### src/rtl/lcd_pkg.sv
// Shared LCD definitions: byte format, arbiter states, RGB565 colours.
// Imported by the SPI arbiter and the display-side modules.
package lcd_pkg;

  localparam int LCD_BYTE_W = 9;
  localparam int LCD_DC_BIT = 8;

  typedef enum logic [1:0] {
    IDLE = 2'd0,
    XFER = 2'd1,
    LOCK = 2'd2
  } arb_state_e;

  localparam logic [15:0] RGB565_BLACK = 16'h0000;
  localparam logic [15:0] RGB565_WHITE = 16'hFFFF;
  localparam logic [15:0] RGB565_RED   = 16'hF800;
  localparam logic [15:0] RGB565_GREEN = 16'h07E0;
  localparam logic [15:0] RGB565_BLUE  = 16'h001F;

  function automatic logic [LCD_BYTE_W-1:0] lcd_cmd(
    input logic [7:0] b
  );
    return {1'b0, b};
  endfunction

  function automatic logic [LCD_BYTE_W-1:0] lcd_dat(
    input logic [7:0] b
  );
    return {1'b1, b};
  endfunction

endpackage

### src/rtl/lcd_spi_arbiter_rr_pick.sv
// Combinational round-robin picker.
// Search starts at ptr+1 and wraps; returns onehot grant and index.
module rr_pick #(
  parameter int N  = 3,
  parameter int IW = $clog2(N)
) (
  input  logic [N-1:0]  req,
  input  logic [IW-1:0] ptr,
  output logic [N-1:0]  gnt,
  output logic [IW-1:0] idx,
  output logic          any
);

  always_comb begin
    gnt = '0;
    idx = '0;
    any = 1'b0;
    for (int k = 1; k <= N; k++) begin
      for (int i = 0; i < N; i++) begin
        if (!any && req[i] &&
            ((int'(ptr) + k) % N) == i) begin
          gnt[i] = 1'b1;
          idx    = IW'(i);
          any    = 1'b1;
        end
      end
    end
  end

endmodule

### src/rtl/lcd_spi_arbiter.sv
// Burst arbiter in front of the lcd_write SPI byte engine.
// Whole bursts are granted; a stalled engine is flagged by timeout.
module lcd_spi_arbiter
  import lcd_pkg::*;
#(
  parameter  int NUM_REQ     = 3,
  parameter  int TIMEOUT_CYC = 1024,
  localparam int IW          = $clog2(NUM_REQ)
) (
  input  logic                    clk_50MHz,
  input  logic                    rst_n,
  input  logic                    init_done,
  input  logic [NUM_REQ-1:0]      req_valid,
  input  logic [NUM_REQ*9-1:0]    req_data,
  input  logic [NUM_REQ-1:0]      req_last,
  output logic [NUM_REQ-1:0]      req_ready,
  output logic [LCD_BYTE_W-1:0]   data,
  output logic                    en_write,
  input  logic                    wr_done,
  output logic [IW-1:0]           grant_id,
  output logic                    busy,
  output logic                    err_timeout,
  input  logic                    err_clr
);

  localparam int TW = $clog2(TIMEOUT_CYC + 1);

  arb_state_e state, state_n;

  logic [IW-1:0]         grant_q;
  logic [IW-1:0]         rr_ptr;
  logic [IW-1:0]         pick_idx;
  logic [NUM_REQ-1:0]    elig;
  logic [NUM_REQ-1:0]    pick_gnt;
  logic                  pick_any;
  logic [LCD_BYTE_W-1:0] byte_a [NUM_REQ];
  logic [LCD_BYTE_W-1:0] sel_byte;
  logic                  sel_last;
  logic [LCD_BYTE_W-1:0] data_q;
  logic                  last_q;
  logic [TW-1:0]         timer;
  logic                  tmo;
  logic                  err_q;
  logic                  accept;

  // Until the panel is initialised only the init sequencer may talk.
  assign elig = init_done
              ? req_valid
              : {{(NUM_REQ-1){1'b0}}, req_valid[0]};

  rr_pick #(
    .N  (NUM_REQ),
    .IW (IW)
  ) u_pick (
    .req (elig),
    .ptr (rr_ptr),
    .gnt (pick_gnt),
    .idx (pick_idx),
    .any (pick_any)
  );

  always_comb begin
    for (int i = 0; i < NUM_REQ; i++)
      byte_a[i] = req_data[LCD_BYTE_W*i +: LCD_BYTE_W];
  end

  always_comb begin
    state_n   = state;
    req_ready = '0;
    tmo       = 1'b0;
    if (rst_n) begin
      unique case (state)
        IDLE: begin
          if (pick_any) begin
            req_ready = pick_gnt;
            state_n   = XFER;
          end
        end
        XFER: begin
          if (wr_done)
            state_n = last_q ? IDLE : LOCK;
          else if (timer == TW'(TIMEOUT_CYC - 1)) begin
            tmo     = 1'b1;
            state_n = IDLE;
          end
        end
        LOCK: begin
          for (int i = 0; i < NUM_REQ; i++)
            if (IW'(i) == grant_q && req_valid[i])
              req_ready[i] = 1'b1;
          if (|req_ready)
            state_n = XFER;
        end
        default: state_n = IDLE;
      endcase
    end
  end

  assign accept = |req_ready;

  always_comb begin
    sel_byte = '0;
    sel_last = 1'b0;
    for (int i = 0; i < NUM_REQ; i++) begin
      if (req_ready[i]) begin
        sel_byte = byte_a[i];
        sel_last = req_last[i];
      end
    end
  end

  always_ff @(posedge clk_50MHz or negedge rst_n) begin
    if (!rst_n) begin
      state  <= IDLE;
      data_q <= '0;
      last_q <= 1'b0;
    end else begin
      state <= state_n;
      if (accept) begin
        data_q <= sel_byte;
        last_q <= sel_last;
      end
    end
  end

  always_ff @(posedge clk_50MHz or negedge rst_n) begin
    if (!rst_n) begin
      grant_q <= '0;
      rr_ptr  <= IW'(NUM_REQ - 1);
    end else if (state == IDLE && pick_any) begin
      grant_q <= pick_idx;
      rr_ptr  <= pick_idx;
    end
  end

  always_ff @(posedge clk_50MHz or negedge rst_n) begin
    if (!rst_n)
      timer <= '0;
    else if (state == XFER && !wr_done && !tmo)
      timer <= timer + 1'b1;
    else
      timer <= '0;
  end

  // Setting wins over a simultaneous clear.
  always_ff @(posedge clk_50MHz or negedge rst_n) begin
    if (!rst_n)
      err_q <= 1'b0;
    else if (tmo)
      err_q <= 1'b1;
    else if (err_clr)
      err_q <= 1'b0;
  end

  assign data        = data_q;
  assign en_write    = (state == XFER);
  assign busy        = (state != IDLE);
  assign grant_id    = grant_q;
  assign err_timeout = err_q;

endmodule

### config.mk
export PLATFORM = asap7
export DESIGN_NAME = lcd_spi_arbiter
export DESIGN_NICKNAME = d
export VERILOG_FILES = /design/src/rtl/lcd_pkg.sv /design/src/rtl/lcd_spi_arbiter_rr_pick.sv /design/src/rtl/lcd_spi_arbiter.sv
export SDC_FILE = /design/constraint.sdc
export NUM_CORES = 1
export LEC_CHECK = 0
export ABC_AREA = 1
export ABC_CLOCK_PERIOD_IN_PS = 520
export BUFFER_PORTS_ARGS = -buffer_cell BUFx2_ASAP7_75t_R
export CORE_AREA = 1 1 9.6 9.8
export CORNER = WC
export DETAILED_ROUTE_END_ITERATION = 16
export DIE_AREA = 0 0 10.6 10.8
export PLACE_DENSITY_LB_ADDON = 0.12
export SLEW_MARGIN = 20
export SYNTH_ARGS = -nofsm -noshare
export SYNTH_HDL_FRONTEND = slang
export SYNTH_SLANG_ARGS = --single-unit
### constraint.sdc
# times in ps, capacitances in fF
create_clock -name clk_50MHz -period 520 [get_ports clk_50MHz]
set_input_delay 0 -clock clk_50MHz [delete_from_list [all_inputs] [get_ports clk_50MHz]]
set_output_delay 0 -clock clk_50MHz [all_outputs]
set_load 1 [all_outputs]
==> results of run 1 <==
[cells in the final DEF, fill, tap and decap left out, types with 2 or more instances in the layout]
master                     n
TIEHIx1_ASAP7_75t_R       27
NAND2x2_ASAP7_75t_R       19
BUFx2_ASAP7_75t_R        143
NAND2x1_ASAP7_75t_R       37
NOR2x1_ASAP7_75t_R        11
OR3x1_ASAP7_75t_R          3
AND3x1_ASAP7_75t_R         6
AND2x4_ASAP7_75t_R        10
XOR2x2_ASAP7_75t_R         4
INVx1_ASAP7_75t_R         30
DFFASRHQNx1_ASAP7_75t_R   27
AND2x2_ASAP7_75t_R         4
NOR3x1_ASAP7_75t_R         2
NAND3x1_ASAP7_75t_R       24
AOI21x1_ASAP7_75t_R        8
INVx2_ASAP7_75t_R          2
NOR2x2_ASAP7_75t_R        25
XNOR2x2_ASAP7_75t_R        4
BUFx6f_ASAP7_75t_R         8
AND5x1_ASAP7_75t_R         2
BUFx3_ASAP7_75t_R          7
OAI21x1_ASAP7_75t_R       13
[kinds of logic after synthesis]
family	Yosys count	share of synthesized area
compound gates	25	0.08550
flops	27	0.2900
other cells	1	0.001239
xor+xnor	8	0.03635
buf+inv	44	0.08591
simple gates	144	0.5010
[cell type report]
class / instances / share of cell area
tie cells: 27 / 0.02377
clock buffers: 3 / 0.004401
well taps: 64 / 0.03756
clock inverters: 1 / 0.001761
multi-input cells: 178 / 0.4489
repair buffers: 156 / 0.2435
inverters: 34 / 0.03404
flip-flops and latches: 27 / 0.2060
[cells in the mapped netlist, types with 6 or more instances]
cell	instances	area (um2)
NAND2x1_ASAP7_75t_R	38	3.324
NAND2x2_ASAP7_75t_R	17	2.479
NAND3x1_ASAP7_75t_R	24	3.849
AND2x4_ASAP7_75t_R	9	1.312
INVx1_ASAP7_75t_R	30	1.312
OAI21x1_ASAP7_75t_R	13	1.516
NOR2x1_ASAP7_75t_R	12	1.050
AOI21x1_ASAP7_75t_R	8	0.9331
NOR2x2_ASAP7_75t_R	24	3.499
AND3x1_ASAP7_75t_R	6	0.5249
DFFASRHQNx1_ASAP7_75t_R	27	10.24
[through the flow]
stage	setup slack (ps)	utilization	power (uW)	TNS (ps)	hold slack [ps]
floorplan	26.47	-	214.3	0	-42.84
global placement	2.280	0.5682	241.2	0	16.28
detailed placement	0.8781	0.5682	241.9	0	16.48
CTS	-13.91	0.6568	282.0	-92.37	4.465
global route	-16.44	0.6741	306.4	-139.5	5.394
finish	-0.4353	0.6741	293.1	-0.4518	6.548
[power by group through the flow]
stage / Clock [uW] / Sequential (uW) / Combinational [uW]
finish: 21.1 / 66.0 / 206
global route: 23.1 / 66.9 / 216
CTS: 21.8 / 66.1 / 194
detailed placement: 0 / 67.2 / 175
global placement: 0 / 67.1 / 174
floorplan: 0 / 65.4 / 149
[per-layer routing]
layer	vias to the layer above	GRT usage
M1	1099	-
M2	1440	0.1687
M3	101	0.1752
M4	23	0.02888
M5	0	0.02227
M6	0	0
M7	-	0
[critical path: stages, from the launching register on]
cell                     delay (ps)
DFFASRHQNx1_ASAP7_75t_R         141
NAND2x1_ASAP7_75t_R              54
AOI21x1_ASAP7_75t_R              38
NOR2x1_ASAP7_75t_R               29
NAND2x1_ASAP7_75t_R              19
AOI21x1_ASAP7_75t_R              20
OAI21x1_ASAP7_75t_R              26
AOI21x1_ASAP7_75t_R              40
BUFx6f_ASAP7_75t_R               40
BUFx6f_ASAP7_75t_R               26
AND2x4_ASAP7_75t_R               27
NOR2x2_ASAP7_75t_R               15
NAND2x2_ASAP7_75t_R              16
[sequential cells by signal, summed over array words and instances (netlist names)]
register and count:
rr_ptr 1, err_timeout 1, data 9, last_q 1
state 2, grant_id 2, timer 11
[path summary, 6_finish.rpt]
check	end	slack [ps]
max	data[1]$_DFFE_PN0P_	-0.4
min in group clk_50MHz	data[3]$_DFFE_PN0P_	9
max in group asynchronous	data[0]$_DFFE_PN0P_	418
max reg2reg	data[1]$_DFFE_PN0P_	-0.4
min reg2reg	grant_id[1]$_DFFE_PN0P_	85
min	rr_ptr[1]$_DFFE_PN1P_	7
[timing repair]
action / CTS / global route
setup endpoints to repair: 12 / 23
gates resized for setup: 4 / 10
gates cloned: 3 / 1
pin swaps: 5 / 6
setup buffers: 8 / 11
hold buffers: 70 / 0
hold endpoints to repair: 41 / 0
==> metrics, run 1 <==
Clock power frac=0.072; Int Power=156.3 uW; cell count after placement=slightly below 400; post-route fraction of the period consumed by the critical path=1.001; Total GRT Usage=0.08141; Sw Pwr=136.2 uW; highest metal layer used by the detailed router=M5; TritonCTS sink count=27; largest net degree at the start of global routing=25; fraction of registers with async set/reset=1.000; sequential fraction of the synthesis area=0.2900; post-CTS clock slew at the launch and capture registers of the worst setup and hold paths=between 70 and 80 ps; Max Freq=just under 2000 MHz; DIE HEIGHT=around 11 um; cell area after synthesis=between 30 and 40 um2; CTS buffer count=3; data required time at the worst endpoint=between 500 and 600 ps; post-synthesis register bit count=27; path class of the lowest-slack min-delay path=in -> async; Crit. End Element=flop; sequential share of power=0.225; Distinct cells, synth=32; detailed placement HPWL=472 um; finished layout cell area=between 40 and 50 um2; first-pass detailed-route iteration total=3; number of DRC violations after detailed-routing iteration 0=33; prevailing post-synth register cell=DFFASRHQNx1_ASAP7_75t_R; total power density per cell area=5900 nW/um2; worst skew pair latency=79 ps; num rows=32; number of max-capacitance violations reported=0; post-synthesis cell count=approximately 250; Combinational Power Share=0.703; average footprint of a synthesized cell=approximately 0.14 um2; worst clock skew=7.929 ps; total wirelength of the detailed-routed design=between 700 and 800 um; Port Buffers=54; area taken by flip-flops and latches=between 10 and 15 um2; Layout Area Growth over Synthesis=40.77%; synthesis warning total=1; Critical R2R Launch=rr_ptr[1]$_DFFE_PN1P_; arrival time worst endpoint=575 ps; Core Area=roughly 74 um2; critical path class=reg -> reg; count of fill cells added during filler insertion=406; fraction of final layout cells with drive strength greater than 1=0.5469; DRC violation count after routing=0; maximum vdd drop=0.001679 V; final net count=465; standby leakage power=0.5551 uW; violated checks=setup timing; Min Clock Period, post-route=approximately 520 ps; detailed-routing wirelength on M2=around 270 um; final setup violation count=2; number of buffers on the longest clock path=2; wire length on M3=between 300 and 400 um; kind of start point of the critical path=flop; die span in x=10.60 um; num ports=between 50 and 60; grt ovf=0; die area=~110 um2; final slew viol count=0; Worst Slack Setup Final=-0.4353 ps; switching share of total power=0.4648; setup repair after global routing missed its margin=true; overall via count from detail_route=2663; vias in the first global route=about 2700; Hold Violations, Final=0; cells on worst reg2reg path=12; Via-to-Cell Ratio=between 5 and 6; final instance count without filler cells=490; CTS Root Cell=BUFx2_ASAP7_75t_R; detailed-route wire length per cell=around 1.4 um; footprint of the multi-input gates=approximately 22 um2; cell area reported after detailed placement=41.89 um2; launching element of the worst setup path=rr_ptr[1]$_DFFE_PN1P_; antenna-violating nets left=0; global-route wire length before repair=roughly 1.2 mm; CTS tree=built; Antenna Cells=0; M4 WL=around 52 um; routability cong.=approximately 0.52; effective utilization at floorplan=0.4788; Worst Max-Slew Pin Slew=between 150 and 200 ps; CTS H-tree depth=1; worst-path maximum fanout=4; outcome=finished with violations; worst relative slew slack=0.3942
No activity file was read; power rests on OpenSTA's default activity.
==> run 2, diff against run 1 <==
Settings changed: ABC_AREA 1 to not set, CORE_AREA 1 1 9.6 9.8 to 1 1 8 8.2, CTS_CLUSTER_SIZE set to 12, DIE_AREA 0 0 10.6 10.8 to 0 0 9 9.2, GPL_TIMING_DRIVEN set to 0.
==> run 2 against run 1 <==
The flow now finishes without violations. Register-to-register slack better by 3 ps. Fmax up 0.56%. Clock skew up 0.66 ps. Critical path depth down 3. Utilization up 0.99 points. Non-clock buffer count down 55. Clock-buffer cell count unchanged. Routed wire length down 25%. Cell count down 29%. Design area down 33%. Combinational power down 40%. Synthesized cell count down 29%.
==> metrics, run 2 <==
first-pass detailed-route iteration total=3; grt ovf=0; TritonCTS sink count=27; critical path class=reg -> reg; cell area after synthesis=23.78 um2; post-synthesis cell count=around 180; effective utilization at floorplan=0.4863; register-to-register path setup slack=2 ps; fraction of final layout cells with drive strength greater than 1=0.4949; Combinational Power Share=0.585; cell taking the most area after synthesis=DFFASRHQNx1_ASAP7_75t_R; num rows=26; DIE HEIGHT=~9.2 um; CTS tree=built; worst clock skew=between 8 and 9 ps; path class of the lowest-slack min-delay path=in -> async; most common cell in the synthesized netlist=DFFASRHQNx1_ASAP7_75t_R; post-synthesis share of cell area spent on full adders, half adders and majority gates=0; Layout Area Growth over Synthesis=40.65%; antenna-violating nets left=0; Sw Pwr=just under 80 uW; Antenna Cells=0; routability cong.=between 0.5 and 0.6; global-route wire length before repair=849 um; die span in x=9 um; worst-path maximum fanout=10; final slew viol count=0; final net count=approximately 340; main combinational cell family by area after synthesis=simple AND/OR/NAND/NOR gates; Max Freq=between 1500 and 2000 MHz; num ports=between 50 and 60; switching share of total power=0.3676; CTS Root Cell=BUFx2_ASAP7_75t_R; maximum vdd drop=approximately 0.0018 V; number of buffers on the longest clock path=2; Worst Max-Slew Pin Slew=roughly 180 ps; top cell type's share of synthesized area=0.4304; final instance count without filler cells=349; Distinct cells, synth=33; Min Clock Period, post-route=approximately 520 ps; kind of start point of the critical path=flop; utilization of the core after routing=0.6840; total wirelength of the detailed-routed design=532 um; Total GRT Usage=0.07778; top cells by instance count after synthesis=27 x DFFASRHQNx1_ASAP7_75t_R, 22 x INVx1_ASAP7_75t_R, 19 x AND3x1_ASAP7_75t_R, 18 x AND2x2_ASAP7_75t_R, 16 x OR3x1_ASAP7_75t_R; post-route fraction of the period consumed by the critical path=0.9953; DRC violation count after routing=0; arrival time worst endpoint=between 500 and 600 ps; Worst Setup Slack post-DPL=approximately 17 ps; average footprint of a synthesized cell=0.1351 um2; fraction of registers with async set/reset=1.000; CTS H-tree depth=1; data required time at the worst endpoint=600 ps; Int Power=around 130 uW; post-synthesis register bit count=27; post-CTS clock slew at the launch and capture registers of the worst setup and hold paths=74 ps; most common cell after layout, fill and taps aside=BUFx2_ASAP7_75t_R; vias in the first global route=1983; worst relative slew slack=0.4307; Worst Slack Setup Final=2.446 ps; standby leakage power=~0.36 uW; register name with the most flops=timer; xor-xnor portion of the synthesized cell area=0.02085; worst skew pair latency=77 ps; share of the synthesized area in compound gates (AO/OA/AOI/OAI)=0.1803; synth top area cells=DFFASRHQNx1_ASAP7_75t_R 43%, AND3x1_ASAP7_75t_R 7.0%, AND2x2_ASAP7_75t_R 6.6%; overall via count from detail_route=around 2100; Core Area=just under 50 um2; Via-to-Cell Ratio=roughly 6; synthesis warning total=1; Hold Violations, Final=0; prevailing post-synth register cell=DFFASRHQNx1_ASAP7_75t_R; Simple-Gate Fraction of Synth Area=0.2869; CTS buffer count=3; detailed placement HPWL=382.1 um; highest-count cells in the layout ignoring fill and taps=100 x BUFx2_ASAP7_75t_R, 27 x DFFASRHQNx1_ASAP7_75t_R, 27 x TIEHIx1_ASAP7_75t_R; cell count after placement=~300; Crit. End Element=flop; number of DRC violations after detailed-routing iteration 0=48; sequential fraction of the synthesis area=0.4304; outcome=finished, final reports clean; number of max-capacitance violations reported=0; number of flip-flops in the largest register=11; detailed-route wire length per cell=~1.5 um; largest net degree at the start of global routing=28; Clock power frac=0.097; total power density per cell area=~6300 nW/um2; Port Buffers=54; CTS resizes=0; die area=around 83 um2; final setup violation count=0; sequential share of power=0.318
run 2: final timing paths:
kind	cells past startpoint	startpoint	endpoint
max	9	grant_id[0]$_DFFE_PN0P_	data[4]$_DFFE_PN0P_
min	3	rst_n	data[4]$_DFFE_PN0P_
max reg2reg	9	grant_id[0]$_DFFE_PN0P_	data[4]$_DFFE_PN0P_
min reg2reg	2	timer[7]$_DFF_PN0_	timer[7]$_DFF_PN0_
max in group asynchronous	3	rst_n	rr_ptr[1]$_DFFE_PN1P_
min in group clk_50MHz	5	wr_done	timer[10]$_DFF_PN0_
run 2: cell families (layout without fill, tap and decap cells):
family	Yosys count	after routing
compound gates	37	37
flops	27	27
buf+inv	33	128
simple gates	75	75
xor+xnor	3	3
other cells	1	27
run 2: critical path: stages, from the launching register on:
cell,delay [ps]
DFFASRHQNx1_ASAP7_75t_R,140
INVx2_ASAP7_75t_R,47
OA21x2_ASAP7_75t_R,46
OAI22x1_ASAP7_75t_R,21
AO32x1_ASAP7_75t_R,56
BUFx2_ASAP7_75t_R,49
AO32x1_ASAP7_75t_R,55
BUFx2_ASAP7_75t_R,30
OR3x1_ASAP7_75t_R,44
BUFx2_ASAP7_75t_R,30
run 2: power by group through the flow:
stage	sequential [uW]	clock [uW]	combinational, uW
floorplan	69.2	0	73.0
CTS	68.9	21.0	117
global placement	70.9	0	98.6
detailed placement	70.9	0	99.2
finish	66.9	20.5	123
global route	67.6	22.4	129
run 2: repair_timing:
action                                 in CTS  in global routing
hold buffers                               33                  1
setup buffers                               1                  2
setup endpoints to repair                   1                  5
endpoints found under the hold margin      46                  1
pin swaps                                   0                  0
run 2: cell type report:
cell class	count	area [um2]
inverters	23	1.021
clock buffers	3	0.2187
fillers	270	15.45
multi-input cells	115	11.61
flip-flops and latches	27	10.24
tie cells	27	1.181
plain buffers	10	0.8748
well taps	52	1.516
repair buffers	91	6.707
clock inverters	1	0.08748
run 2: metrics by stage:
step / instance area (um2) / TNS, ps / hold slack [ps] / power [uW]
floorplan: 24.92 / 0 / -42.84 / 142.2
global placement: 30.37 / 0 / 40.86 / 169.5
detailed placement: 30.37 / 0 / 41.52 / 170.1
CTS: 33.15 / 0 / 1.143 / 207.1
global route: 33.45 / -1.173 / 0.3392 / 218.9
finish: 33.45 / 0 / 0.4070 / 210.5
run 2: layer usage:
layer / track usage / wire length [um]
M2: 0.1894 / 207
M3: 0.1433 / 237
M4: 0.02245 / 65
M5: 0.02795 / 21
M6: 0 / 0
M7: 0 / 0
==> run 3, diff against run 2 <==
Settings changed: ABC_AREA set to 1, CORE_AREA 1 1 8 8.2 to 1 1 9.6 9.8, DIE_AREA 0 0 9 9.2 to 0 0 10.6 10.8, TNS_END_PERCENT set to 10.
==> run 3 against run 2 <==
Fmax rose by 1.6%. Clock power increased by 4%. Power is 43% higher. Highest routed layer unchanged.
==> metrics, run 3 (synthesis results as in run 1) <==
outcome=finished, final reports clean; Most common cell on crit path=AOI21x1_ASAP7_75t_R; worst-case hold slack=7.200 ps; kind of start point of the critical path=flop; number of DRC violations after detailed-routing iteration 0=slightly above 60; final instance count without filler cells=about 490; die area=about 110 um2; CTS buffer count=3; number of flip-flops in the largest register=11; detailed-routing wirelength on M2=264 um; final net count=around 460; Post-Route Setup TNS=0 ps; post-route fraction of the period consumed by the critical path=0.9795; path class of the lowest-slack min-delay path=in -> reg; setup repair after global routing missed its margin=true; arrival time worst endpoint=509 ps; cell count after placement=roughly 400; Worst Max-Slew Pin Slew=between 150 and 200 ps; grt ovf=0; vias in the first global route=2576; register name with the most flops=timer; M4 WL=approximately 70 um; detailed placement HPWL=between 400 and 500 um; critical path's top delay family=buffers and inverters; detailed-route wire length per cell=1.493 um; stage delay of the slowest cell on the critical path=approximately 110 ps; worst clock skew=~10 ps; DRC violation count after routing=0; most common cell after layout, fill and taps aside=BUFx2_ASAP7_75t_R; effective utilization at floorplan=0.4788; wire length on M3=372 um; DIE HEIGHT=~11 um; Max stage delay cell, worst path=DFFASRHQNx1_ASAP7_75t_R; standby leakage power=between 0.5 and 0.6 uW; routability cong.=0.5469; total power density per cell area=6006 nW/um2; post-CTS clock slew at the launch and capture registers of the worst setup and hold paths=approximately 76 ps; total wirelength of the detailed-routed design=~730 um; largest net degree at the start of global routing=28; TritonCTS sink count=27; number of max-capacitance violations reported=0; die span in x=10.60 um; num rows=32; final setup violation count=0; total power=300.6 uW; overall via count from detail_route=approximately 2700; CTS tree=built; worst-path maximum fanout=7; Antenna Cells=0; Max Freq=just under 2000 MHz; Hold Violations, Final=0; first-pass detailed-route iteration total=3; register-to-register path setup slack=about 11 ps; Min Clock Period, post-route=between 500 and 600 ps; CTS H-tree depth=1; crit path cell chain=BUFx12, INVx8, NAND2x2, AOI21x1, NOR2x1, NAND2x1, AOI21x1, OAI21x1, AOI21x1, BUFx6f, BUFx6f; Port Buffers=54; worst skew pair latency=80 ps; data required time at the worst endpoint=approximately 520 ps; worst relative slew slack=0.4068; Via-to-Cell Ratio=5.499; Total GRT Usage=0.07828; Core Area=73.72 um2; highest-count cells in the layout ignoring fill and taps=137 x BUFx2_ASAP7_75t_R, 34 x NAND2x1_ASAP7_75t_R, 30 x INVx1_ASAP7_75t_R; count of fill cells added during filler insertion=about 380; num ports=between 50 and 60; Layout Area Growth over Synthesis=41.80%; CTS Root Cell=BUFx2_ASAP7_75t_R; final slew viol count=0; global-route wire length before repair=approximately 1.1 mm; number of buffers on the longest clock path=2; cell area reported after detailed placement=about 42 um2; antenna-violating nets left=0; Buffers & Inverters on Critical Path=4; maximum vdd drop=about 0.0019 V; finished layout cell area=50.05 um2; critical path class=reg -> out; fraction of final layout cells with drive strength greater than 1=0.5508; Crit. End Element=output port
run 3: repair_timing:
| action | 4_1_cts | 5_1_grt |
|---|---|---|
| cloned | 0 | 2 |
| hold buffers | 67 | 0 |
| gates resized for setup | 2 | 15 |
| setup buffers | 6 | 15 |
| endpoints found under the setup margin | 11 | 22 |
| hold endpoints to repair | 41 | 0 |
| pin swaps | 4 | 22 |
run 3: worst register-to-register path, delay by kind of cell, from the launching register on:
kind                   cells  stage delay, ps
flip-flops                 1             108
buffers and inverters      4             153
AND/OR/NAND/NOR            5             101
AO/OA/AOI/OAI              4             126
run 3: per-layer routing:
layer  global-route usage  vias to the layer above  share of wire
M1                      -                     1092              -
M2                 0.1643                     1412           0.36
M3                 0.1690                      154           0.51
M4                0.02745                       20          0.096
M5                0.01850                        0          0.028
M6                      0                        0              0
M7                      0                        -              0
run 3: through the flow:
step / utilization / worst slack, ps
global placement: 0.5730 / 1.447
detailed placement: 0.5730 / -3.885
finish: 0.6790 / 10.68
global route: 0.6790 / -12.23
CTS: 0.6519 / -3.453
floorplan: - / 26.47
run 3: layout make-up:
| cell class | instances | area (um2) | area share |
|---|---|---|---|
| Tie cell | 27 | 1.181 | 0.02359 |
| Clock inverter | 1 | 0.08748 | 0.001748 |
| Clock buffer | 3 | 0.2187 | 0.004369 |
| Timing Repair Buffer | 143 | 10.88 | 0.2173 |
| Tap cell | 64 | 1.866 | 0.03729 |
| Inverter | 34 | 1.691 | 0.03379 |
| Buffer | 10 | 1.400 | 0.02796 |
| Sequential cell | 27 | 10.24 | 0.2045 |
| Multi-Input combinational cell | 178 | 22.50 | 0.4495 |
run 3: final timing paths:
path / from / cells after the start / to
setup / recovery: grant_id[0]$_DFFE_PN0P_ / 11 / req_ready[2]
hold / removal: req_valid[2] / 6 / state[0]$_DFFE_PN0P_
setup reg to reg: grant_id[0]$_DFFE_PN0P_ / 13 / data[4]$_DFFE_PN0P_
hold reg to reg: grant_id[1]$_DFFE_PN0P_ / 1 / grant_id[1]$_DFFE_PN0P_
max in group asynchronous: rst_n / 4 / rr_ptr[1]$_DFFE_PN1P_
min in group asynchronous: rst_n / 4 / timer[5]$_DFF_PN0_
run 3: power by group:
group / total [uW] / leakage, uW / internal (uW) / switching, uW
registers: 64.5 / 0.0552 / 57.5 / 6.92
logic: 215 / 0.513 / 97.8 / 116
clock network: 21.4 / 0.00424 / 5.60 / 15.8
